This run uses the ASAP7 PDK with modified .lib files. The gates' delay, capacitance and power values were changed, so the results differ from those of the original ASAP7. The other PDK files (.lef, .gds, wire RC) are unchanged.

<file path="src/rtl/oven_pkg.sv">
// Shared types and constants for the oven sequencing controller.
package oven_pkg;

    // Debug-visible state encoding.
    typedef enum logic [1:0] {
        StIdle  = 2'd0,
        StCook  = 2'd1,
        StPause = 2'd2,
        StDone  = 2'd3
    } oven_state_e;

    localparam int unsigned TickDivDefault    = 50_000_000;
    localparam int unsigned BuzzCyclesDefault = 100_000_000;
    localparam int unsigned TimerWidth        = 8;

    // Counter width that stays at least one bit wide for tiny ranges.
    function automatic int unsigned cnt_width(input int unsigned n);
        return (n > 1) ? $clog2(n) : 1;
    endfunction

endpackage

</file>
<file path="src/rtl/oven_tick_gen.sv">
// Countdown-tick prescaler: counts completed cook cycles modulo TICK_DIV.
// The count holds while run is low, so a partially elapsed tick survives a pause.
module oven_tick_gen
    import oven_pkg::*;
#(
    parameter int unsigned TICK_DIV = TickDivDefault
) (
    input  logic clk,
    input  logic rst,
    input  logic run,
    input  logic clear,
    output logic tick
);

    localparam int unsigned     CntW    = $clog2(TICK_DIV);
    localparam logic [CntW-1:0] CntLast = CntW'(TICK_DIV - 1);

    logic [CntW-1:0] cnt_q, cnt_d;

    // Next count: clear on a fresh start, otherwise advance once per cook cycle.
    always_comb begin
        cnt_d = cnt_q;
        if (clear) begin
            cnt_d = '0;
        end else if (run) begin
            cnt_d = (cnt_q == CntLast) ? '0 : cnt_q + CntW'(1);
        end
    end

    // The upcoming cycle is the last of a tick period; the caller registers this.
    assign tick = (cnt_d == CntLast);

    // Count register.
    always_ff @(posedge clk or posedge rst) begin
        if (rst) begin
            cnt_q <= '0;
        end else begin
            cnt_q <= cnt_d;
        end
    end

endmodule

</file>
<file path="src/rtl/oven_ctrl_fsm.sv">
// Oven sequencing controller: start/cancel/door handling, countdown tick
// generation for the external timer, heater/light/buzzer drive.
// Optional feature macro: OVEN_DOOR_LOCK_EN (adds door_lock, door ignored in COOK).
module oven_ctrl_fsm
    import oven_pkg::*;
#(
    parameter int unsigned TICK_DIV    = TickDivDefault,
    parameter int unsigned BUZZ_CYCLES = BuzzCyclesDefault
) (
    input  logic                  clk,
    input  logic                  rst,
    input  logic                  start,
    input  logic                  cancel,
    input  logic                  door_open,
    input  logic [TimerWidth-1:0] timer_val,
    output logic                  timer_en,
    output logic                  heater,
    output logic                  light,
    output logic                  buzzer,
    output logic                  done,
`ifdef OVEN_DOOR_LOCK_EN
    output logic                  door_lock,
`endif
    output logic [1:0]            state
);

    localparam int unsigned      BuzzW    = cnt_width(BUZZ_CYCLES);
    localparam logic [BuzzW-1:0] BuzzLast = BuzzW'(BUZZ_CYCLES - 1);

    oven_state_e      state_q, state_d;
    logic [BuzzW-1:0] buzz_q, buzz_d;
    logic             timer_zero, door_evt;
    logic             tick, tick_run, tick_clear;
    logic             heater_d, light_d, buzzer_d, done_d, timer_en_d;
    logic             heater_q, light_q, buzzer_q, done_q, timer_en_q;

    assign timer_zero = (timer_val == '0);

`ifdef OVEN_DOOR_LOCK_EN
    // Door is latched shut while cooking, so it never interrupts COOK.
    assign door_evt = 1'b0;
`else
    assign door_evt = door_open;
`endif

    // State register.
    always_ff @(posedge clk or posedge rst) begin
        if (rst) begin
            state_q <= StIdle;
        end else begin
            state_q <= state_d;
        end
    end

    // Next-state logic; in COOK cancel beats door, door beats timer expiry.
    always_comb begin
        state_d = state_q;
        unique case (state_q)
            StIdle: begin
                if (start && !door_open && !timer_zero) state_d = StCook;
            end
            StCook: begin
                if (cancel)          state_d = StIdle;
                else if (door_evt)   state_d = StPause;
                else if (timer_zero) state_d = StDone;
            end
            StPause: begin
                if (cancel)                  state_d = StIdle;
                else if (start && !door_open) state_d = StCook;
            end
            StDone: begin
                if (cancel || (buzz_q == BuzzLast)) state_d = StIdle;
            end
            default: state_d = StIdle;
        endcase
    end

    // Buzzer counter runs only while staying in DONE; zero on every entry.
    always_comb begin
        buzz_d = '0;
        if (state_q == StDone && state_d == StDone) buzz_d = buzz_q + BuzzW'(1);
    end

    // Buzzer counter register.
    always_ff @(posedge clk or posedge rst) begin
        if (rst) begin
            buzz_q <= '0;
        end else begin
            buzz_q <= buzz_d;
        end
    end

    assign tick_run   = (state_q == StCook);
    assign tick_clear = (state_q == StIdle) && (state_d == StCook);

    oven_tick_gen #(
        .TICK_DIV (TICK_DIV)
    ) u_tick_gen (
        .clk   (clk),
        .rst   (rst),
        .run   (tick_run),
        .clear (tick_clear),
        .tick  (tick)
    );

    // Output decode from the upcoming state so registered outputs move with it;
    // gating the tick with the next state drops a tick when COOK is left.
    always_comb begin
        heater_d   = (state_d == StCook);
        light_d    = (state_d == StCook) || (state_d == StPause);
        buzzer_d   = (state_d == StDone);
        done_d     = (state_d == StDone) && (state_q != StDone);
        timer_en_d = tick && (state_d == StCook);
    end

    // Output registers.
    always_ff @(posedge clk or posedge rst) begin
        if (rst) begin
            heater_q   <= 1'b0;
            light_q    <= 1'b0;
            buzzer_q   <= 1'b0;
            done_q     <= 1'b0;
            timer_en_q <= 1'b0;
        end else begin
            heater_q   <= heater_d;
            light_q    <= light_d;
            buzzer_q   <= buzzer_d;
            done_q     <= done_d;
            timer_en_q <= timer_en_d;
        end
    end

`ifdef OVEN_DOOR_LOCK_EN
    logic door_lock_q;

    // Door lock follows the cooking state.
    always_ff @(posedge clk or posedge rst) begin
        if (rst) begin
            door_lock_q <= 1'b0;
        end else begin
            door_lock_q <= (state_d == StCook);
        end
    end

    assign door_lock = door_lock_q;
`endif

    assign heater   = heater_q;
    assign light    = light_q;
    assign buzzer   = buzzer_q;
    assign done     = done_q;
    assign timer_en = timer_en_q;
    assign state    = state_q;

endmodule

</file>
<file path="config.mk">
export PLATFORM = asap7
export DESIGN_NAME = oven_ctrl_fsm
export DESIGN_NICKNAME = d
export VERILOG_FILES = /design/src/rtl/oven_pkg.sv /design/src/rtl/oven_tick_gen.sv /design/src/rtl/oven_ctrl_fsm.sv
export SDC_FILE = /design/constraint.sdc
export NUM_CORES = 1
export LEC_CHECK = 0
export ABC_AREA = 1
export ABC_CLOCK_PERIOD_IN_PS = 551
export BUFFER_PORTS_ARGS = -buffer_cell BUFx2_ASAP7_75t_R
export CAP_MARGIN = 20
export CORE_MARGIN = 2.5
export CORE_UTILIZATION = 58
export CORNER = TC
export DETAILED_ROUTE_END_ITERATION = 7
export PLACE_DENSITY = 0.88
export SLEW_MARGIN = 40
export SYNTH_ARGS = -nofsm -noshare
export SYNTH_HDL_FRONTEND = slang
export SYNTH_SLANG_ARGS = --single-unit
export TC_NLDM_LIB_FILES = /design/modified/asap7sc7p5t_AO_RVT_TT_nldm_211120.lib /design/modified/asap7sc7p5t_INVBUF_RVT_TT_nldm_220122.lib /design/modified/asap7sc7p5t_OA_RVT_TT_nldm_211120.lib /design/modified/asap7sc7p5t_SIMPLE_RVT_TT_nldm_211120.lib /design/modified/asap7sc7p5t_SEQ_RVT_TT_nldm_220123.lib
</file>
<file path="constraint.sdc">
# times in ps, capacitances in fF
create_clock -name clk -period 551 [get_ports clk]
set_input_delay 27.55 -clock clk [delete_from_list [all_inputs] [get_ports clk]]
set_output_delay 27.55 -clock clk [all_outputs]
set_load 1 [all_outputs]
</file>
<file path="asap7_excerpts/config.mk">
# From asap7/config.mk (excerpt)
# The design's config.mk overrides what is set with ?=.
export DONT_USE_CELLS          = *x1p*_ASAP7* *xp*_ASAP7*
export DONT_USE_CELLS          += SDF* ICG*
export IO_PLACER_H             ?= M4
export IO_PLACER_V             ?= M5
export PLACE_DENSITY ?= 0.60
export MIN_ROUTING_LAYER       ?= M2
export MIN_CLK_ROUTING_LAYER   ?= M4
export MAX_ROUTING_LAYER       ?= M7
</file>
<file path="asap7_excerpts/tech.lef">
# From asap7/lef/asap7_tech_1x_201209.lef (excerpt)
LAYER M1
  TYPE ROUTING ;
  DIRECTION VERTICAL ;
  PITCH 0.036 ;
  WIDTH 0.018 ;
END M1
LAYER M2
  TYPE ROUTING ;
  DIRECTION HORIZONTAL ;
  WIDTH 0.018 ;
  PITCH 0.045 0.036 ;
END M2
LAYER M3
  TYPE ROUTING ;
  DIRECTION VERTICAL ;
  PITCH 0.036 ;
  WIDTH 0.018 ;
END M3
LAYER M4
  TYPE ROUTING ;
  DIRECTION HORIZONTAL ;
  PITCH 0.048 ;
  WIDTH 0.024 ;
END M4
LAYER M5
  TYPE ROUTING ;
  DIRECTION VERTICAL ;
  PITCH 0.048 ;
  WIDTH 0.024 ;
END M5
LAYER M6
  TYPE ROUTING ;
  DIRECTION HORIZONTAL ;
  PITCH 0.064 ;
  WIDTH 0.032 ;
END M6
LAYER M7
  TYPE ROUTING ;
  DIRECTION VERTICAL ;
  PITCH 0.064 ;
  WIDTH 0.032 ;
  TYPE ROUTING ;
  DIRECTION VERTICAL ;
END M7
# From asap7/lef/asap7sc7p5t_28_R_1x_220121a.lef (excerpt)
SITE asap7sc7p5t
  CLASS CORE ;
  SIZE 0.054 BY 0.270 ;
END asap7sc7p5t
</file>
<file path="asap7_excerpts/setRC.tcl">
# From asap7/setRC.tcl (excerpt)
# Resistance in kohm and capacitance in fF, per um of wire. Final timing uses extracted values instead.
set_layer_rc -layer M2 -resistance 4.62311E-02 -capacitance 1.84542E-01
set_layer_rc -layer M3 -resistance 3.63251E-02 -capacitance 1.53955E-01
set_layer_rc -layer M4 -resistance 2.03083E-02 -capacitance 1.89434E-01
set_layer_rc -layer M5 -resistance 1.93005E-02 -capacitance 1.71593E-01
set_layer_rc -layer M6 -resistance 1.18619E-02 -capacitance 1.76146E-01
set_layer_rc -layer M7 -resistance 1.25311E-02 -capacitance 1.47030E-01
set_wire_rc -signal -resistance 3.23151E-02 -capacitance 1.73323E-01
set_wire_rc -clock -resistance 5.13971E-02 -capacitance 1.44549E-01
</file>
<file path="asap7_excerpts/modified/cells.lib">
/* Modified .lib (not the original ASAP7 values) */
/* An excerpt, not the whole library; the values are the modified ones that the flow read. Cells:
   for some kinds of gate, the type with the most total area after synthesis of the first run. Some
   cells of the worst setup path after layout of the first run are included. Delay tables are given
   for some arcs of that path, cut to the rows and columns near its slews and loads. Further tables
   are examples, with their first few index points only. All files have the units and conditions of
   the first. Everything else is left out. */
/* /design/modified/asap7sc7p5t_AO_RVT_TT_nldm_211120.lib (modified) */
library (asap7sc7p5t_AO_RVT_TT_nldm_211120) {
  delay_model : table_lookup;
  capacitive_load_unit (1,ff);
  leakage_power_unit : "1pW";
  time_unit : "1ps";
  voltage_unit : "1V";
  nom_voltage : 0.7;
  lu_table_template (delay_template_7x7_x1) {
    variable_1 : input_net_transition;
    variable_2 : total_output_net_capacitance;
  }
  cell (AOI21x1_ASAP7_75t_R) {
    area : 0.11664;
    leakage_power () {
      value : 63.4795;
    }
    pin (Y) {
      direction : output;
      function : "(!A1 * !B) + (!A2 * !B)";
      timing () {
        related_pin : "A1";
        timing_sense : negative_unate;
        timing_type : combinational;
        cell_rise (delay_template_7x7_x1) {
          index_1 ("5, 10");
          index_2 ("0.36, 0.72");
          values ( \
            "8.96415, 10.6406", \
            "10.3324, 11.9929" \
          );
        }
      }
    }
    pin (A1) {
      direction : input;
      capacitance : 1.39065;
    }
    pin (A2) {
      direction : input;
      capacitance : 1.20411;
    }
    pin (B) {
      direction : input;
      capacitance : 1.41796;
    }
  }
}
/* /design/modified/asap7sc7p5t_INVBUF_RVT_TT_nldm_220122.lib (modified) */
library (asap7sc7p5t_INVBUF_RVT_TT_nldm_211120) {
  lu_table_template (delay_template_7x7_x1) {
    variable_1 : input_net_transition;
    variable_2 : total_output_net_capacitance;
  }
  cell (BUFx4f_ASAP7_75t_R) {
    area : 0.11664;
    leakage_power () {
      value : 180.082;
    }
    pin (Y) {
      direction : output;
      function : "A";
      timing () {
        related_pin : "A";
        timing_sense : positive_unate;
        timing_type : combinational;
        cell_rise (delay_template_7x7_x1) {
          index_1 ("5, 10");
          index_2 ("2.88, 5.76");
          values ( \
            "18.7549, 22.4809", \
            "20.6803, 24.472" \
          );
        }
      }
    }
    pin (A) {
      direction : input;
      capacitance : 1.18494;
    }
  }
  cell (INVx1_ASAP7_75t_R) {
    area : 0.04374;
    leakage_power () {
      value : 45.0197;
    }
    pin (Y) {
      direction : output;
      function : "!A";
    }
    pin (A) {
      direction : input;
      capacitance : 0.588932;
    }
  }
  cell (INVx3_ASAP7_75t_R) {
    area : 0.0729;
    pin (Y) {
      direction : output;
      function : "!A";
      timing () {
        related_pin : "A";
        timing_sense : negative_unate;
        timing_type : combinational;
        cell_rise (delay_template_7x7_x1) {
          index_1 ("40, 80, 160");
          index_2 ("1.44, 2.88, 5.76");
          values ( \
            "10.1175, 13.3244, 18.0994", \
            "13.5833, 18.0155, 24.5777", \
            "18.3149, 24.3108, 33.5405" \
          );
        }
      }
    }
    pin (A) {
      direction : input;
      capacitance : 1.67852;
    }
  }
}
/* /design/modified/asap7sc7p5t_OA_RVT_TT_nldm_211120.lib (modified) */
library (asap7sc7p5t_OA_RVT_TT_nldm_211120) {
  lu_table_template (delay_template_7x7_x1) {
    variable_1 : input_net_transition;
    variable_2 : total_output_net_capacitance;
  }
  cell (OA21x2_ASAP7_75t_R) {
    area : 0.10206;
    leakage_power () {
      value : 147.592;
    }
    pin (Y) {
      direction : output;
      function : "(A1 * B) + (A2 * B)";
    }
    pin (A1) {
      direction : input;
      capacitance : 0.73773;
    }
    pin (A2) {
      direction : input;
      capacitance : 0.777905;
    }
    pin (B) {
      direction : input;
      capacitance : 0.76163;
    }
  }
  cell (OAI21x1_ASAP7_75t_R) {
    area : 0.11664;
    pin (Y) {
      direction : output;
      function : "(!A1 * !A2) + (!B)";
      timing () {
        related_pin : "A1";
        timing_sense : negative_unate;
        timing_type : combinational;
        cell_fall (delay_template_7x7_x1) {
          index_1 ("10, 20");
          index_2 ("11.52, 23.04");
          values ( \
            "33.8002, 61.5788", \
            "35.8953, 63.7044" \
          );
        }
      }
    }
    pin (A1) {
      direction : input;
      capacitance : 1.47949;
    }
    pin (A2) {
      direction : input;
      capacitance : 1.26682;
    }
    pin (B) {
      direction : input;
      capacitance : 1.66342;
    }
  }
}
/* /design/modified/asap7sc7p5t_SIMPLE_RVT_TT_nldm_211120.lib (modified) */
library (asap7sc7p5t_SIMPLE_RVT_TT_nldm_211120) {
  lu_table_template (delay_template_7x7_x1) {
    variable_1 : input_net_transition;
    variable_2 : total_output_net_capacitance;
  }
  power_lut_template (power_template_7x7_x1) {
    variable_1 : input_transition_time;
    variable_2 : total_output_net_capacitance;
  }
  cell (AND3x1_ASAP7_75t_R) {
    area : 0.08748;
    leakage_power () {
      value : 98.7448;
    }
    pin (Y) {
      direction : output;
      function : "(A * B * C)";
      timing () {
        related_pin : "A";
        timing_sense : positive_unate;
        timing_type : combinational;
        cell_rise (delay_template_7x7_x1) {
          index_1 ("5, 10, 20");
          index_2 ("0.72, 1.44, 2.88");
          values ( \
            "16.2084, 19.0073, 23.7941", \
            "17.1673, 20.0012, 24.733", \
            "19.2882, 22.0407, 26.8191" \
          );
        }
      }
    }
    pin (A) {
      direction : input;
      capacitance : 0.672321;
    }
    pin (B) {
      direction : input;
      capacitance : 0.630437;
    }
    pin (C) {
      direction : input;
      capacitance : 0.629611;
    }
  }
  cell (NAND2x1_ASAP7_75t_R) {
    area : 0.08748;
    leakage_power () {
      value : 94.8849;
    }
    pin (Y) {
      direction : output;
      function : "(!A) + (!B)";
      timing () {
        related_pin : "B";
        timing_sense : negative_unate;
        timing_type : combinational;
        cell_rise (delay_template_7x7_x1) {
          index_1 ("10, 20");
          index_2 ("0.72, 1.44, 2.88");
          values ( \
            "7.31664, 9.48139, 13.7105", \
            "9.58205, 12.0815, 16.3091" \
          );
        }
      }
      internal_power () {
        related_pin : "B";
        rise_power (power_template_7x7_x1) {
          index_1 ("5, 10, 20");
          index_2 ("0.72, 1.44, 2.88");
          values ( \
            "0.205529, 0.213704, 0.220326", \
            "0.197443, 0.203849, 0.211258", \
            "0.189444, 0.194318, 0.201701" \
          );
        }
      }
    }
    pin (A) {
      direction : input;
      capacitance : 1.33675;
    }
    pin (B) {
      direction : input;
      capacitance : 1.33695;
    }
  }
  cell (NAND3x1_ASAP7_75t_R) {
    area : 0.16038;
    pin (Y) {
      direction : output;
      function : "(!A) + (!B) + (!C)";
      timing () {
        related_pin : "B";
        timing_sense : negative_unate;
        timing_type : combinational;
        cell_fall (delay_template_7x7_x1) {
          index_1 ("10, 20");
          index_2 ("0.72, 1.44, 2.88");
          values ( \
            "7.05704, 8.55274, 11.4749", \
            "8.41694, 10.1475, 13.2622" \
          );
        }
      }
    }
    pin (A) {
      direction : input;
      capacitance : 1.74633;
    }
    pin (B) {
      direction : input;
      capacitance : 1.70145;
    }
    pin (C) {
      direction : input;
      capacitance : 1.6308;
    }
  }
  cell (NOR2x1_ASAP7_75t_R) {
    area : 0.08748;
    leakage_power () {
      value : 55.8027;
    }
    pin (Y) {
      direction : output;
      function : "(!A * !B)";
      internal_power () {
        related_pin : "B";
        rise_power (power_template_7x7_x1) {
          index_1 ("5, 10");
          index_2 ("0.72, 1.44, 2.88");
          values ( \
            "0.214396, 0.218598, 0.221617", \
            "0.207599, 0.214064, 0.215858" \
          );
        }
      }
    }
    pin (A) {
      direction : input;
      capacitance : 0.981333;
    }
    pin (B) {
      direction : input;
      capacitance : 0.996836;
    }
  }
  cell (NOR2x2_ASAP7_75t_R) {
    area : 0.1458;
    pin (Y) {
      direction : output;
      function : "(!A * !B)";
      timing () {
        related_pin : "A";
        timing_sense : negative_unate;
        timing_type : combinational;
        cell_fall (delay_template_7x7_x1) {
          index_1 ("80, 160, 320");
          index_2 ("5.76, 11.52");
          values ( \
            "24.1509, 32.5115", \
            "32.7277, 44.1638", \
            "44.2672, 59.9916" \
          );
        }
      }
    }
    pin (A) {
      direction : input;
      capacitance : 1.89217;
    }
    pin (B) {
      direction : input;
      capacitance : 2.00981;
    }
  }
  cell (NOR3x2_ASAP7_75t_R) {
    area : 0.2916;
    pin (Y) {
      direction : output;
      function : "(!A * !B * !C)";
      timing () {
        related_pin : "A";
        timing_sense : negative_unate;
        timing_type : combinational;
        cell_fall (delay_template_7x7_x1) {
          index_1 ("20, 40, 80");
          index_2 ("1.44, 2.88, 5.76");
          values ( \
            "8.55546, 10.516, 13.6766", \
            "11.0666, 13.6803, 17.8724", \
            "14.6669, 18.1275, 23.6419" \
          );
        }
      }
    }
    pin (A) {
      direction : input;
      capacitance : 2.60959;
    }
    pin (B) {
      direction : input;
      capacitance : 2.55206;
    }
    pin (C) {
      direction : input;
      capacitance : 2.35423;
    }
  }
  cell (OR4x1_ASAP7_75t_R) {
    area : 0.10206;
    leakage_power () {
      value : 71.9498;
    }
    pin (Y) {
      direction : output;
      function : "(A) + (B) + (C) + (D)";
      timing () {
        related_pin : "A";
        timing_sense : positive_unate;
        timing_type : combinational;
        cell_rise (delay_template_7x7_x1) {
          index_1 ("5, 10");
          index_2 ("0.72, 1.44, 2.88");
          values ( \
            "10.1224, 12.4216, 16.7889", \
            "11.3935, 13.682, 18.0533" \
          );
        }
      }
    }
    pin (A) {
      direction : input;
      capacitance : 0.596175;
    }
    pin (B) {
      direction : input;
      capacitance : 0.551855;
    }
    pin (C) {
      direction : input;
      capacitance : 0.547777;
    }
    pin (D) {
      direction : input;
      capacitance : 0.567232;
    }
  }
  cell (TIEHIx1_ASAP7_75t_R) {
    area : 0.04374;
    leakage_power () {
      value : 0.47349;
    }
    pin (H) {
      direction : output;
      function : "1";
    }
  }
  cell (XOR2x2_ASAP7_75t_R) {
    area : 0.16038;
    leakage_power () {
      value : 119.647;
    }
    pin (Y) {
      direction : output;
      function : "(A * !B) + (!A * B)";
      timing () {
        related_pin : "A";
        timing_sense : positive_unate;
        timing_type : combinational;
        when : "!B";
        cell_rise (delay_template_7x7_x1) {
          index_1 ("5, 10");
          index_2 ("1.44, 2.88, 5.76");
          values ( \
            "20.8296, 24.3622, 30.4165", \
            "21.9204, 25.4506, 31.5048" \
          );
        }
      }
    }
    pin (A) {
      direction : input;
      capacitance : 1.18788;
    }
    pin (B) {
      direction : input;
      capacitance : 1.25392;
    }
  }
}
/* /design/modified/asap7sc7p5t_SEQ_RVT_TT_nldm_220123.lib (modified) */
library (asap7sc7p5t_SEQ_RVT_TT_nldm_220123) {
  lu_table_template (delay_template_7x7) {
    variable_1 : input_net_transition;
    variable_2 : total_output_net_capacitance;
  }
  power_lut_template (passive_power_template_7x1) {
    variable_1 : input_transition_time;
  }
  cell (DFFASRHQNx1_ASAP7_75t_R) {
    area : 0.37908;
    leakage_power () {
      value : 300.097;
    }
    pin (QN) {
      direction : output;
      function : "IQN";
      timing () {
        related_pin : "CLK";
        timing_sense : non_unate;
        timing_type : rising_edge;
        cell_rise (delay_template_7x7) {
          index_1 ("20, 40, 80");
          index_2 ("2.88, 5.76, 11.52, 23.04");
          values ( \
            "82.0099, 98.5105, 126.94, 180.581", \
            "88.5316, 105.037, 133.438, 187.263", \
            "97.7775, 114.283, 142.705, 196.494" \
          );
        }
      }
    }
    pin (CLK) {
      direction : input;
      capacitance : 0.615656;
      internal_power () {
        when : "(!D * !RESETN * !SETN * !QN)";
        rise_power (passive_power_template_7x1) {
          index_1 ("5, 10");
          values ( \
            "0.168219, 0.166388" \
          );
        }
      }
    }
    pin (D) {
      direction : input;
      capacitance : 0.747033;
    }
    pin (RESETN) {
      direction : input;
      capacitance : 0.983921;
    }
    pin (SETN) {
      direction : input;
      capacitance : 1.43567;
    }
    ff (IQN,IQNN) {
      clear : "!SETN";
      clocked_on : "CLK";
      next_state : "!D";
      preset : "!RESETN";
    }
  }
}
</file>
(results with the modified .lib)
# Word-level counts from Yosys, hierarchy flattened
# Cells that the tools add are included.
# word_totals
regBits	60
input_bits	13
word_cells	44
output_inout_bits	7
# classes
muxes	12
n_reduce_logical	12
eq_ne	10
n_addsub	2
# op_table
op	n
$mux 26	3
$eq 26x26->1 const B	2
$add 27x1->27 const B	1
$eq 27x27->1 const B	1
$mux 27	1
$add 26x1->26 const B	1
$mux 2	7
$eq 2x2->1 const B	4
$logic_not 8->1	1
$pmux 2 s4	1
$logic_and 1x1->1	6
$eq 2x1->1 const B	2
$logic_not 1->1	2
$logic_not 2->1	1
$logic_or 1x1->1	2
$ne 2x2->1 const B	1

# Depth between registers and ports, before layout
# Gate-level depths: netlist of the first run.
# depth
ltp_word	10
mapped_depth	14

# Hierarchy
# Synthesis of the first run repeated with hierarchy kept, for this count alone.
# hier_totals
hier_cells	493
area_unflattened_um2	66.047
# by_module_without_submodules
mod	seq_area_each_um2	cells_per_inst	instances	area_per_inst_um2
oven_tick_gen	9.856	266	1	33.155
oven_ctrl_fsm	12.889	227	1	32.892

# Worst setup path before layout of the first run
# No wires, ideal clock.
# synth_path
path_kind	register to register
startpoint	reg state_q[0] (netlist: state[0])
endpoint	reg timer_en_q (netlist: timer_en)
stages_incl_launch_ff	11
path_buffers	0
setup_slack_ps	270.0
setup_ps	22.2
arrival_ps	258.8
cell_sequence	DFFASRHQNx1 > NAND2x1 > OR2x2 > NOR2x2 > INVx4 > OAI21x1 > INVx3 > OAI21x1 > NOR3x1 > NAND3x1 > NOR3x1
# synth_via
elab_chain_cells	9
word_cells_on_any_way	18
classes_between	5 x eq/ne; 10 x mux; 3 x reduce/logical
# synth_lines
element	line_no	source
start: declaration	oven_ctrl_fsm.sv:30	oven_state_e state_q, state_d;
start signal: assignment	oven_ctrl_fsm.sv:49	state_q <= StIdle;
start signal: assignment	oven_ctrl_fsm.sv:51	state_q <= state_d;
$mux 2	oven_ctrl_fsm.sv:65	else if (timer_zero) state_d = StDone;
$mux 2	oven_ctrl_fsm.sv:64	else if (door_evt) state_d = StPause;
$mux 2	oven_ctrl_fsm.sv:63	if (cancel) state_d = StIdle;
$pmux 2 s4	oven_ctrl_fsm.sv:58	unique case (state_q)
$eq 2x1->1	oven_ctrl_fsm.sv:94, oven_ctrl_fsm.sv:113	
$logic_and 1x1->1	oven_ctrl_fsm.sv:94	assign tick_clear = (state_q == StIdle) && (state_d == StCook);
$mux 26	oven_tick_gen.sv:23	if (clear) begin
$eq 26x26->1	oven_tick_gen.sv:31	assign tick = (cnt_d == CntLast);
$logic_and 1x1->1 (*)	oven_ctrl_fsm.sv:113	timer_en_d = tick && (state_d == StCook);
named net timer_en_d	oven_ctrl_fsm.sv:34	logic heater_d, light_d, buzzer_d, done_d, timer_en_d;
end signal: assignment	oven_ctrl_fsm.sv:129	timer_en_q <= timer_en_d;
end: declaration	oven_ctrl_fsm.sv:35	logic heater_q, light_q, buzzer_q, done_q, timer_en_q;
# The timed path passes the listed nets; every way through them passes the cells marked *.

# Worst setup path after layout of the first run
# Same ends and word-level chain as after synthesis.

# Cells and area after synthesis of the first run, for the excerpt's cell types
# synth_cells_by_type
cell	n	total_area_um2
DFFASRHQNx1	60	22.745
NOR2x1	118	10.323
NAND2x1	45	3.937
INVx1	73	3.193
AND3x1	27	2.362
NAND3x1	8	1.283
OA21x2	12	1.225
NOR2x2	8	1.166
NOR3x2	4	1.166
XOR2x2	7	1.123
OAI21x1	6	0.700
AOI21x1	4	0.467
OR4x1	4	0.408
INVx3	2	0.146
BUFx4f	1	0.117
TIEHIx1	1	0.044
other types (14)	67	8.034
total	447	58.437

# Worst setup path after layout of the first run, arc by arc
# Loads are pin plus wire capacitance. Wire resistance can move a delay away from a plain table lookup.
# layout_path_start
path_kind	register to register
launch_clock_arrival_ps	77.2
# layout_arcs
cell	arc	edges	wire_delay_in_ps	input_transition_ps	load_fF	arc_delay_ps	out_arrival_ps
DFFASRHQNx1	CLK to QN	rise to rise	0.0	40.8	7.25	112.3	189.6
NOR2x2	A to Y	rise to fall	0.4	91.0	10.01	30.9	220.9
INVx4	A to Y	fall to rise	1.8	39.1	7.99	17.6	240.3
NOR3x2	A to Y	rise to fall	0.6	22.3	1.39	8.8	249.7
NAND2x1	B to Y	fall to rise	0.1	12.2	1.58	10.4	260.2
OAI21x1	A1 to Y	rise to fall	0.1	16.8	12.18	35.7	296.0
INVx3	A to Y	fall to rise	1.7	71.8	5.37	22.3	320.0
OAI21x1	B to Y	rise to fall	0.3	26.6	1.98	15.5	335.7
NOR3x1	C to Y	fall to rise	0.1	18.0	1.84	12.7	348.6
NAND3x1	B to Y	rise to fall	0.2	15.6	1.33	9.2	357.9
NOR3x1	A to Y	fall to rise	0.1	11.1	0.79	7.1	365.1
# layout_capture
arrival_ps	365.1
t_required_ps	612.0
setup_slack_ps	246.8

(results with the modified .lib)
==> results.rst, run 1 <==
.. list-table::
   :header-rows: 1

   * - Metric
     - Value
   * - Final critical path time including I/O delays and setup
     - slightly above 300 ps
   * - Tightest slew margin relative to the limit
     - a little over two thirds
   * - Total half-perimeter wirelength after legalization and detailed placement
     - 793 um
   * - Max Clock Skew
     - 9.47 ps
   * - Final-report max-slew violation count
     - 0
   * - Flip-flop and latch count after synthesis
     - 60
   * - Vias in the first global route
     - around 3.6k
   * - Total of cells resized after clock tree synthesis
     - 0
   * - IR drop worst, VDD
     - between 1.5 and 2 mV
   * - Post-route core utilization
     - roughly 69%
   * - Internal power summed over all cells
     - ~80 uW
   * - Final GP Congestion
     - 0.568
   * - Run status
     - completed
   * - Clock H-tree levels
     - 3
   * - Synth Area per Inst
     - about 0.13 um2
   * - Number of nets still failing antenna checks after routing
     - 0
   * - Element type at the critical path start
     - register
   * - Top_reg_cell synth
     - DFFASRHQNx1
   * - Clock tree root buffer cell
     - BUFx2
   * - Total inserted antenna cells
     - 0
   * - Synth top cells by count
     - NOR2x1 (118), INVx1 (73), DFFASRHQNx1 (60)
   * - Clk sink count
     - 60
   * - RSZ-0062 raised after global routing
     - false
   * - Fin crit share
     - between 50% and 60%
   * - Synth-to-Final Area Change
     - 14.7%
   * - Global router's overall resource usage
     - under 10%
   * - Number of DRC markers after the initial detailed-route iteration
     - 79
   * - Clk network pwr share
     - between 40% and 50%
   * - Share of synthesized flip-flops with an asynchronous set or reset
     - 100%
   * - Setup TNS Final
     - 0 ps
   * - Switching power total
     - between 80 and 90 uW
   * - Clock-pin slew of the registers on the worst-case setup and hold paths
     - between 40 and 50 ps
   * - Width of the chip
     - approximately 15 um
   * - Number of buffers created by CTS
     - 9
   * - Max FO, Critical Path
     - 8
   * - Nature of the critical path endpoint
     - register
   * - Final wirelength
     - ~1000 um
   * - Clock tree from TritonCTS
     - built
   * - Height of the die
     - 15.0 um
   * - Max-cap check violation count
     - 0
   * - Die Area
     - about 230 um2
   * - Placeable core area
     - between 90 and 100 um2
   * - Required time worst endpoint
     - around 610 ps
   * - Sequential area share after synthesis
     - 38.9%
   * - Total of hold buffers inserted after clock tree synthesis
     - 12
   * - Cells after synthesis
     - 447
   * - Routed vias/inst
     - ~6.2
   * - Power per cell area
     - between 2000 and 3000 nW/um2
   * - Wire length of the first global-routing pass
     - between 1500 and 2000 um
   * - Most frequently used cell type in the post-synthesis netlist
     - NOR2x1
   * - Routed length per placed instance
     - 1.67 um
   * - Input/output buffers
     - 19
   * - Worst min path class
     - in -> async
   * - Maximum buffer depth of the clock tree
     - 2
   * - Fraction of post-synthesis cell area in the top cell type by area
     - 38.9%
   * - Warnings, synthesis
     - 1
   * - Count of filler cells inserted in the layout
     - 475
   * - Total setup violations reported at the end of the flow
     - 0
   * - Combinational share of power
     - ~22%
   * - Largest net degree at the start of global routing
     - 61
   * - Switching share of total power
     - a little over half
   * - WS Path Type
     - reg -> reg
   * - First-pass detailed-route iteration total
     - 4
   * - Yosys cell types
     - 30
   * - Final hold violation count
     - 0
   * - Data arrival at the endpoint of the critical path
     - 365 ps
   * - Worst slew pin tran
     - around 96 ps
   * - Effective utilization at floorplan
     - 60.2%
   * - Library cell with the largest summed area after synthesis
     - DFFASRHQNx1
   * - Later-pin clock latency in the skew report
     - 80 ps
   * - Number of nets in the finished design
     - 561
   * - Sequential fraction of design power
     - 32.6%
   * - Synth area leaders
     - DFFASRHQNx1 (39%), NOR2x1 (18%), NAND2x1 (6.7%)
   * - Top Ports
     - 20
   * - Upper clock frequency limit
     - 3290 MHz
   * - Cell area after synthesis
     - 58.4 um2
   * - DRC
     - 0
   * - Pleak
     - 0.0368 uW
   * - Proportion of layout cells with a drive suffix above 1
     - a little over a fifth
   * - Postcts setup bufs
     - 0
   * - Row count
     - 36
   * - Total number of vias
     - about 3.9k
   * - Global route total overflow
     - 0
-- logic make-up (layout without fill, tap and decap cells) --
family	count (synthesis)	after routing	share of synthesized area [%]
AOI/OAI and AO/OA	26	26	4.84
xor gates and xnor gates	9	9	2.47
buffers and inverters	86	133	7.14
DFF	60	60	38.9
other	1	60	0.0749
and+or+nand+nor	265	265	46.6
-- state kept, by name, indices dropped and copies added (netlist names) --
signal            cells
state                 2
timer_en              1
done                  1
buzz_q               27
light                 1
heater                1
buzzer                1
u_tick_gen.cnt_q     26
-- metrics by stage --
stage | instances | worst slack (ps) | power, uW | hold WS [ps] | instance area, um2
CTS | 622 | 251 | 168 | 4.34 | 66.3
detailed placement | 594 | 250 | 90.9 | 66.8 | 64.3
finish | 625 | 247 | 169 | 5.55 | 67.1
floorplan | 506 | 270 | 84.6 | 48.2 | 61.0
global route | 625 | 239 | 176 | 1.32 | 67.1
global placement | 594 | 257 | 90.0 | 69.3 | 64.2
-- power by group through the flow --
stage | clock [uW] | combinational, uW | sequential, uW
after floorplan | 0 | 28.6 | 56.0
after global placement | 0 | 33.5 | 56.5
after detailed placement | 0 | 34.2 | 56.7
after CTS | 77.9 | 35.4 | 54.9
after global routing | 82.2 | 39.0 | 55.2
final | 76.8 | 36.9 | 55.0
-- worst paths after layout --
check                           start                   end  slack [ps]  cells past startpoint
min                               rst   u_tick_gen.cnt_q[4]           6                      5
max reg2reg                  state[0]              timer_en         247                     10
max in group asynchronous         rst  u_tick_gen.cnt_q[22]         428                      7
min reg2reg                buzz_q[21]            buzz_q[21]          70                      2
max                          state[0]              timer_en         247                     10
min in group clk               cancel            buzz_q[12]          10                      5
-- cell usage in the layout (no fill, tap or decap), drive strengths merged --
cell,netlist,routed
INV,83,88
OA211,3,3
AND4,3,3
XNOR2,2,2
NAND2,51,51
NOR3,27,27
AOI21,4,4
OAI21,6,6
AND2,15,15
AO21,1,1
DFFASRHQN,60,60
XOR2,7,7
OR2,1,1
OR4,5,5
OA21,12,12
TIEHI,1,60
BUF,3,45
NAND3,8,8
NOR2,126,126
AND3,27,27
OR3,2,2
-- worst max-delay path, stage by stage, from the launching register on --
cell         delay, ps
DFFASRHQNx1        112
NOR2x2              31
INVx4               18
NOR3x2               9
NAND2x1             10
OAI21x1             36
INVx3               22
OAI21x1             16
NOR3x1              13
NAND3x1              9
NOR3x1               7
-- cell type report --
| class | instances | area, um2 | area share, % |
|---|---|---|---|
| multi-input combinational | 300 | 31.5 | 46.9 |
| sequential | 60 | 22.7 | 33.9 |
| clock buffer | 11 | 0.802 | 1.20 |
| tap | 72 | 2.10 | 3.13 |
| tie | 60 | 2.62 | 3.91 |
| clock inverter | 5 | 0.408 | 0.609 |
| inverter | 83 | 3.92 | 5.85 |
| timing repair buffer | 34 | 2.97 | 4.44 |
-- layer usage --
layer,global-route usage [%],wire length [um]
M2,12.5,389
M3,11.1,512
M4,2.21,121
M5,1.37,21
M6,0,0
M7,0,0
Note: power is estimated with default switching activity, not from simulation.
==> run 2: changes to the inputs <==
- ABC_CLOCK_PERIOD_IN_PS: 551 -> 312
- clock period: 551 -> 312 ps (I/O delays scaled with it)
(results with the modified .lib)
==> run 2 against run 1 <==
Compared with the run above: sequential share of layout area is 0.14 points lower; first-iteration DRC count rose by 63%; sequential power up 74%; largest power group unchanged; utilization increased by 0.29 points; power increased by 72%; wire length is 2.3% lower; maximum frequency increased by 1.2%; global-route usage barely moved; critical path depth is the same.
==> results.rst, run 2 (synthesized netlist as in run 1, its figures left out) <==
.. list-table::
   :header-rows: 1

   * - Metric
     - Value
   * - Run status
     - completed
   * - DRC
     - 0 (unchanged)
   * - Clk network pwr share
     - 43.1% (-2.4 points)
   * - RSZ-0062 raised after global routing
     - false
   * - Fin crit share
     - 96.3% (+41 points)
   * - Final wirelength
     - 1020 um (-2.3%)
   * - Routed vias/inst
     - 6.12 (-1.1%)
   * - Element type at the critical path start
     - register
   * - Vias in the first global route
     - 3,734 (+2.8%)
   * - Number of buffers created by CTS
     - 9 (unchanged)
   * - Synth-to-Final Area Change
     - 15.2%
   * - Worst slew pin tran
     - 191 ps (+94.7 ps)
   * - Placeable core area
     - 97.1 um2 (unchanged)
   * - Combinational share of power
     - 23.9% (+2.0 points)
   * - Proportion of layout cells with a drive suffix above 1
     - 23.0% (+1.3 points)
   * - Wire length of the first global-routing pass
     - 1710 um (+0.83%)
   * - Clock tree from TritonCTS
     - built
   * - Clock tree root buffer cell
     - BUFx2
   * - Most repeated library cell on the critical path
     - NOR2x2
   * - IR drop worst, VDD
     - 1.65 mV (+2.2%)
   * - Max FO, Critical Path
     - 7 (-1)
   * - Sequential fraction of design power
     - 33.1% (+0.5 points)
   * - Nature of the critical path endpoint
     - register
   * - Number of nets still failing antenna checks after routing
     - 0 (unchanged)
   * - Number of buffers and inverters on the critical path
     - 3 (+1)
   * - Width of the chip
     - 15.0 um (unchanged)
   * - Upper clock frequency limit
     - 3330 MHz (+1.2%)
   * - Clk sink count
     - 60 (unchanged)
   * - Final-report max-slew violation count
     - 0 (unchanged)
   * - Total number of vias
     - 3,874 (+0.21%)
   * - Number of DRC markers after the initial detailed-route iteration
     - 129 (+63%)
   * - First element of the critical path
     - state[0]
   * - Largest reg by FF count
     - buzz_q
   * - Reg area
     - 22.7 um2 (unchanged)
   * - Slowest library cell on the worst path
     - DFFASRHQNx1
   * - Stages on worst setup path
     - 10 (unchanged)
   * - Power per cell area
     - 4300 nW/um2 (+71%)
   * - Global route total overflow
     - 0 (unchanged)
   * - Critical R2R Capture
     - timer_en
   * - Setup slack after layout
     - 11.5 ps (-235 ps)
   * - Commonest non-fill, non-tap cells in the layout
     - NOR2x1 (117), INVx1 (72), DFFASRHQNx1 (60), TIEHIx1 (60), BUFx2 (46)
   * - Clock-pin slew of the registers on the worst-case setup and hold paths
     - 41 ps (about the same)
   * - Place WS
     - 28.1 ps (-222 ps)
   * - Setup TNS Final
     - 0 ps (unchanged)
   * - Switching share of total power
     - 52.3% (-0.47 points)
   * - WS Path Type
     - reg -> reg
   * - Switching power total
     - 151 uW (+70%)
   * - Count of cells along the worst register-to-register path
     - 10 (unchanged)
   * - Required time worst endpoint
     - 370 ps (-242 ps)
   * - Later-pin clock latency in the skew report
     - 79 ps (about the same)
   * - Routed length per placed instance
     - 1.61 um (-3.5%)
   * - Cell area reported after detailed placement
     - 64.9 um2 (+0.95%)
   * - Total half-perimeter wirelength after legalization and detailed placement
     - 786 um (-0.92%)
   * - Final critical path time including I/O delays and setup
     - 301 ps (-3.61 ps)
   * - Max Clock Skew
     - 8.62 ps (-0.855 ps)
   * - Pleak
     - 0.0372 uW (+1.1%)
   * - Data arrival at the endpoint of the critical path
     - 359 ps (-6 ps)
   * - Cell Chain, Critical Path
     - NOR2x2 > OA21x2 > OA21x2 > BUFx2 > NOR2x2 > BUFx2 > INVx2 > NOR2x2 > NAND3x1 > NOR3x1
   * - Max-cap check violation count
     - 0 (unchanged)
   * - Input/output buffers
     - 19 (unchanged)
   * - Maximum buffer depth of the clock tree
     - 2 (unchanged)
   * - Effective utilization at floorplan
     - 60.2% (unchanged)
   * - Total setup violations reported at the end of the flow
     - 0 (unchanged)
   * - Internal power summed over all cells
     - 138 uW (+73%)
   * - Post-route cell area
     - 67.3 um2 (+0.41%)
   * - Overall power after layout
     - 289 uW (+72%)
   * - Leading cell type in the layout, fill and taps excluded
     - NOR2x1
   * - End point of the critical path
     - timer_en
   * - Worst stage delay on the critical path
     - 112 ps (about the same)
   * - Die Area
     - 226 um2 (unchanged)
   * - Global router's overall resource usage
     - 5.62% (+0.031 points)
   * - Row count
     - 36 (unchanged)
   * - Number of flip-flops in the largest register
     - 27 (unchanged)
   * - First-pass detailed-route iteration total
     - 2 (-2)
   * - FF-to-FF setup slack
     - 11 ps (-235 ps)
   * - Total inserted antenna cells
     - 0 (unchanged)
   * - Largest net degree at the start of global routing
     - 61 (unchanged)
   * - Height of the die
     - 15.0 um (unchanged)
   * - Final hold violation count
     - 0 (unchanged)
   * - Area of the multi-input gates
     - 31.5 um2 (+0.19%)
   * - Number of nets in the finished design
     - 572 (+2.0%)
   * - Tightest slew margin relative to the limit
     - 40.4% (-30 points)
   * - Count of filler cells inserted in the layout
     - 451 (-5.1%)
   * - Top Ports
     - 20 (unchanged)
   * - RR Startpoint
     - state[0]
   * - Worst min path class
     - in -> async
   * - Cell type group with the largest total delay on the critical path
     - flip-flops
   * - Final GP Congestion
     - 0.571 (+0.63%)
   * - Clock H-tree levels
     - 3 (unchanged)
-- run 2: worst min-delay path by stage --
stage,startpoint,to,slack (ps)
floorplan,cancel,state[1],36
global placement,cancel,state[1],58
detailed placement,rst,u_tick_gen.cnt_q[7],55
CTS,timer_val[0],u_tick_gen.cnt_q[6],0.5
global route,cancel,buzz_q[8],0.4
finish,rst,u_tick_gen.cnt_q[0],2
-- run 2: final cells by class --
class | instances | area share (%)
tap | 72 | 3.12
inverter | 83 | 5.83
multi-input combinational | 300 | 46.8
sequential | 60 | 33.8
clock inverter | 3 | 0.346
tie | 60 | 3.90
clock buffer | 10 | 1.15
timing repair buffer | 45 | 5.05
-- run 2: per-layer routing --
metal	up-vias	wire, um	global-route usage [%]
M1	1523	-	-
M5	0	17	1.53
M7	-	0	0
M4	24	117	2.18
M3	219	526	11.8
M2	2108	359	11.8
M6	0	0	0
-- run 2: what timing repair did --
| action | 4_1_cts | 5_1_grt |
|---|---|---|
| hold buffers | 17 | 1 |
| resized for setup | 0 | 1 |
| endpoints found under the hold margin | 99 | 1 |
| setup buffers | 0 | 1 |
| endpoints found under the setup margin | 0 | 1 |
-- run 2: metrics by stage --
| stage | instances | util, % | hold slack [ps] |
|---|---|---|---|
| after floorplan | 506 | - | 36.2 |
| after global placement | 601 | 66.8 | 58.4 |
| after detailed placement | 601 | 66.8 | 54.9 |
| after CTS | 631 | 69.1 | 0.532 |
| after global routing | 633 | 69.3 | 0.427 |
| final | 633 | 69.3 | 1.87 |
-- run 2: worst register-to-register path: cells and delay by family, from the launching register on --
| kind | cells | stage delay [ps] |
|---|---|---|
| AOI/OAI and AO/OA | 2 | 42 |
| buffers and inverters | 3 | 57 |
| and+or+nand+nor | 5 | 70 |
| DFF | 1 | 112 |
-- run 2: power groups by stage --
stage	registers (uW)	logic, uW	clock network (uW)
detailed placement	98.6	64.1	0
CTS	95.3	67.1	126
global route	96.1	72.5	134
finish	95.7	69.1	125
floorplan	98.8	50.6	0
global placement	98.3	63.3	0
==> run 3: changes to the inputs <==
- ABC_AREA: 1 -> not set
(results with the modified .lib)
==> run 3 against run 2 <==
Compared with the run above: the flow now finishes with violations (negative setup slack); critical endpoint unchanged; sequential power decreased by 3.8%; cell count decreased by 16%; final area decreased by 12%.
==> results.rst, run 3 <==
.. list-table::
   :header-rows: 1

   * - Metric
     - Value
   * - Synth top cells by count
     - DFFASRHQNx1 (60), AND3x1 (33), NAND2x1 (31), OR3x1 (31), INVx1 (30)
   * - Pleak
     - 0.0384 uW (+3.3%)
   * - Instance count along the most critical hold path
     - 6
   * - Setup TNS Final
     - -43.0 ps (-43.0 ps)
   * - Synth area leaders
     - DFFASRHQNx1 (49%), AND3x1 (6.2%), NAND2x1 (5.8%)
   * - Count of filler cells inserted in the layout
     - 311 (-31%)
   * - WL M4
     - 79 um (-32%)
   * - Clock H-tree levels
     - 3 (unchanged)
   * - Total half-perimeter wirelength after legalization and detailed placement
     - 682 um (-13%)
   * - Cell area after synthesis
     - 46.7 um2 (-20%)
   * - Critical R2R Capture
     - timer_en
   * - Number of buffers created by CTS
     - 9 (unchanged)
   * - Nature of the critical path endpoint
     - register
   * - Largest reg by FF count
     - buzz_q
   * - Synth-to-Final Area Change
     - 27.4%
   * - Placeable core area
     - 77.0 um2 (-21%)
   * - Upper clock frequency limit
     - 3000 MHz (-9.8%)
   * - Sequential area share after synthesis
     - 48.7% (+9.8 points)
   * - Final-report max-slew violation count
     - 0 (unchanged)
   * - Destination of the worst hold path
     - state[0]
   * - Element type at the critical path start
     - register
   * - Top_reg_cell synth
     - DFFASRHQNx1
   * - Slowest library cell on the worst path
     - DFFASRHQNx1
   * - Number of buffers and inverters on the critical path
     - 0 (-3)
   * - Effective utilization at floorplan
     - 60.6% (+0.46 points)
   * - Tightest slew margin relative to the limit
     - 71.2% (+31 points)
   * - Die Area
     - 195 um2 (-14%)
   * - Routed length per placed instance
     - 1.83 um (+13%)
   * - Warnings, synthesis
     - 1 (unchanged)
   * - Setup slack after layout
     - -21.1 ps (-32.6 ps)
   * - Required time worst endpoint
     - 372 ps (about the same)
   * - Max Clock Skew
     - 9.47 ps (+0.852 ps)
   * - Data arrival at the endpoint of the critical path
     - 393 ps (+34 ps)
   * - Fin crit share
     - 107% (+10 points)
   * - Count of cells along the worst register-to-register path
     - 7 (-3)
   * - Clock tree from TritonCTS
     - built
   * - Synth Area per Inst
     - 0.149 um2 (+14%)
   * - Clock tree root buffer cell
     - BUFx2
   * - Post-route core utilization
     - 77.2% (+7.9 points)
   * - Input/output buffers
     - 19 (unchanged)
   * - Cell type group with the largest total delay on the critical path
     - simple AND/OR/NAND/NOR gates
   * - M3 WL post-DR
     - 550 um (+4.6%)
   * - Total number of vias
     - 3,459 (-11%)
   * - Library cell with the largest summed area after synthesis
     - DFFASRHQNx1
   * - Largest net degree at the start of global routing
     - 32 (-48%)
   * - Height of the die
     - 14.0 um (-7.1%)
   * - Critical hold path startpoint
     - door_open
   * - Power per cell area
     - 5160 nW/um2 (+20%)
   * - Worst min path class
     - in -> reg
   * - Commonest non-fill, non-tap cells in the layout
     - DFFASRHQNx1 (60), TIEHIx1 (60), BUFx3 (50), BUFx2 (46), AND3x1 (33)
   * - Max FO, Critical Path
     - 7 (unchanged)
   * - WS Path Type
     - reg -> reg
   * - Max-cap check violation count
     - 0 (unchanged)
   * - Worst stage delay on the critical path
     - 84 ps (-28 ps)
   * - Final critical path time including I/O delays and setup
     - 333 ps (+32.6 ps)
   * - RSZ-0062 raised after global routing
     - true
   * - Global router's overall resource usage
     - 6.13% (+0.50 points)
   * - Most frequently used cell type in the post-synthesis netlist
     - DFFASRHQNx1
   * - Worst slew pin tran
     - 92.3 ps (-98.4 ps)
   * - Final wirelength
     - 973 um (-4.7%)
   * - Cell Chain, Critical Path
     - OR4x1 > OR4x2 > OR5x1 > OR3x1 > XOR2x2 > AND4x1 > AND5x1
   * - Wire length of the first global-routing pass
     - 1580 um (-7.7%)
   * - First-pass detailed-route iteration total
     - 4 (+2)
   * - RR Startpoint
     - u_tick_gen.cnt_q[2]
   * - Number of nets in the finished design
     - 477 (-17%)
   * - Number of DRC markers after the initial detailed-route iteration
     - 70 (-46%)
   * - Number of nets still failing antenna checks after routing
     - 0 (unchanged)
   * - Fraction of post-synthesis cell area in the top cell type by area
     - 48.7% (+9.8 points)
   * - Final hold violation count
     - 0 (unchanged)
   * - FF-to-FF setup slack
     - -21 ps (-33 ps)
   * - Clk sink count
     - 60 (unchanged)
   * - DRC
     - 0 (unchanged)
   * - Total inserted antenna cells
     - 0 (unchanged)
   * - Width of the chip
     - 14.0 um (-7.1%)
   * - Vias in the first global route
     - 3,380 (-9.5%)
   * - Share of synthesized flip-flops with an asynchronous set or reset
     - 100% (unchanged)
   * - Final GP Congestion
     - 0.622 (+8.9%)
   * - Row count
     - 32 (-11%)
   * - IR drop worst, VDD
     - 2.53 mV (+53%)
   * - Global route total overflow
     - 0 (unchanged)
   * - Flip-flop and latch count after synthesis
     - 60 (unchanged)
   * - Later-pin clock latency in the skew report
     - 81 ps (+2 ps)
   * - Clock-pin slew of the registers on the worst-case setup and hold paths
     - 48 ps (+7 ps)
   * - Routed vias/inst
     - 6.49 (+6.0%)
   * - Run status
     - complete, but fails checks
   * - Total setup violations reported at the end of the flow
     - 4 (+4)
   * - Violated checks
     - negative setup slack
   * - Cells after synthesis
     - 314 (-30%)
   * - Maximum buffer depth of the clock tree
     - 2 (unchanged)
   * - Yosys cell types
     - 28 (-6.7%)
   * - Proportion of layout cells with a drive suffix above 1
     - 36.0% (+13 points)
   * - Number of flip-flops in the largest register
     - 27 (unchanged)
   * - Wire length on M2
     - 302 um (-16%)
   * - Top Ports
     - 20 (unchanged)
[run 3: cell types whose count changed in the layout (fill, tap and decap cells not counted), sizes merged, moves of 16 or more]
cell / delta
NOR2: -119
OR3: +29
NOR3: -24
NAND2: -20
BUF: +45
OR2: +16
INV: -51
[run 3: cells by family (layout without fill, tap and decap cells)]
| kind of cell | count (synthesis) | in the layout | synth area share, % |
|---|---|---|---|
| xor+xnor | 19 | 19 | 6.56 |
| flops | 60 | 60 | 48.7 |
| other cells | 1 | 60 | 0.0937 |
| simple gates | 172 | 172 | 34.2 |
| compound gates | 22 | 22 | 5.84 |
| buf+inv | 40 | 136 | 4.56 |
[run 3: final cells by class]
cell class                 count  area, um2  share of cell area [%]
inverter                      30       1.33                    2.23
clock buffer                  10      0.729                    1.23
multi-input combinational    213       21.8                    36.6
sequential                    60       22.7                    38.3
tie                           60       2.62                    4.41
tap                           64       1.87                    3.14
clock inverter                 6      0.802                    1.35
timing repair buffer          90       7.58                    12.8
[run 3: how the worst max path moves through the flow]
| stage | from | to | slack [ps] | depth (start not counted) |
|---|---|---|---|---|
| 2_1_floorplan | buzz_q[0] | buzz_q[23] | -57 | 8 |
| 3_3_place_gp | buzz_q[4] | buzz_q[23] | -10 | 7 |
| 3_5_place_dp | buzz_q[4] | buzz_q[23] | -15 | 7 |
| 4_1_cts | u_tick_gen.cnt_q[2] | timer_en | -18 | 7 |
| 5_1_grt | u_tick_gen.cnt_q[2] | timer_en | -28 | 7 |
| 6_report | u_tick_gen.cnt_q[2] | timer_en | -21 | 7 |
[run 3: worst min-delay path, stage by stage]
cell    delay, ps
BUFx2          16
BUFx2          19
INVx1          12
AO32x1         31
NOR2x1         11
INVx1           7
[run 3: stage by stage]
stage | worst slack, ps | hold slack (ps) | cell area [um2] | cells | total power [uW]
floorplan | -56.8 | 36.3 | 49.4 | 373 | 140
global placement | -9.57 | 44.0 | 55.9 | 492 | 155
detailed placement | -14.8 | 43.3 | 55.9 | 492 | 157
CTS | -18.1 | 1.58 | 59.2 | 531 | 305
global route | -27.8 | 1.38 | 59.5 | 533 | 319
finish | -21.1 | 3.47 | 59.5 | 533 | 307
[run 3: per-layer routing]
metal / global-route usage [%] / part of all wire [%] / vias to the layer above
M1: - / - / 1315
M2: 11.8 / 31 / 1893
M3: 14.0 / 57 / 214
M4: 1.34 / 8.1 / 37
M5: 2.25 / 4.1 / 0
M6: 0 / 0 / 0
M7: 0 / 0 / -
[run 3: where the power goes]
| part | total [uW] | internal (uW) | switching [uW] |
|---|---|---|---|
| sequential | 92.1 | 87.0 | 5.04 |
| combinational | 66.2 | 23.8 | 42.4 |
| clock | 149 | 36.1 | 112 |
[run 3: repair_timing]
item,4_1_cts,5_1_grt
endpoints found under the setup margin,9,6
resized for setup,1,0
hold buffers,17,0
setup buffers,6,0
endpoints found under the hold margin,56,0
pin swaps,2,5
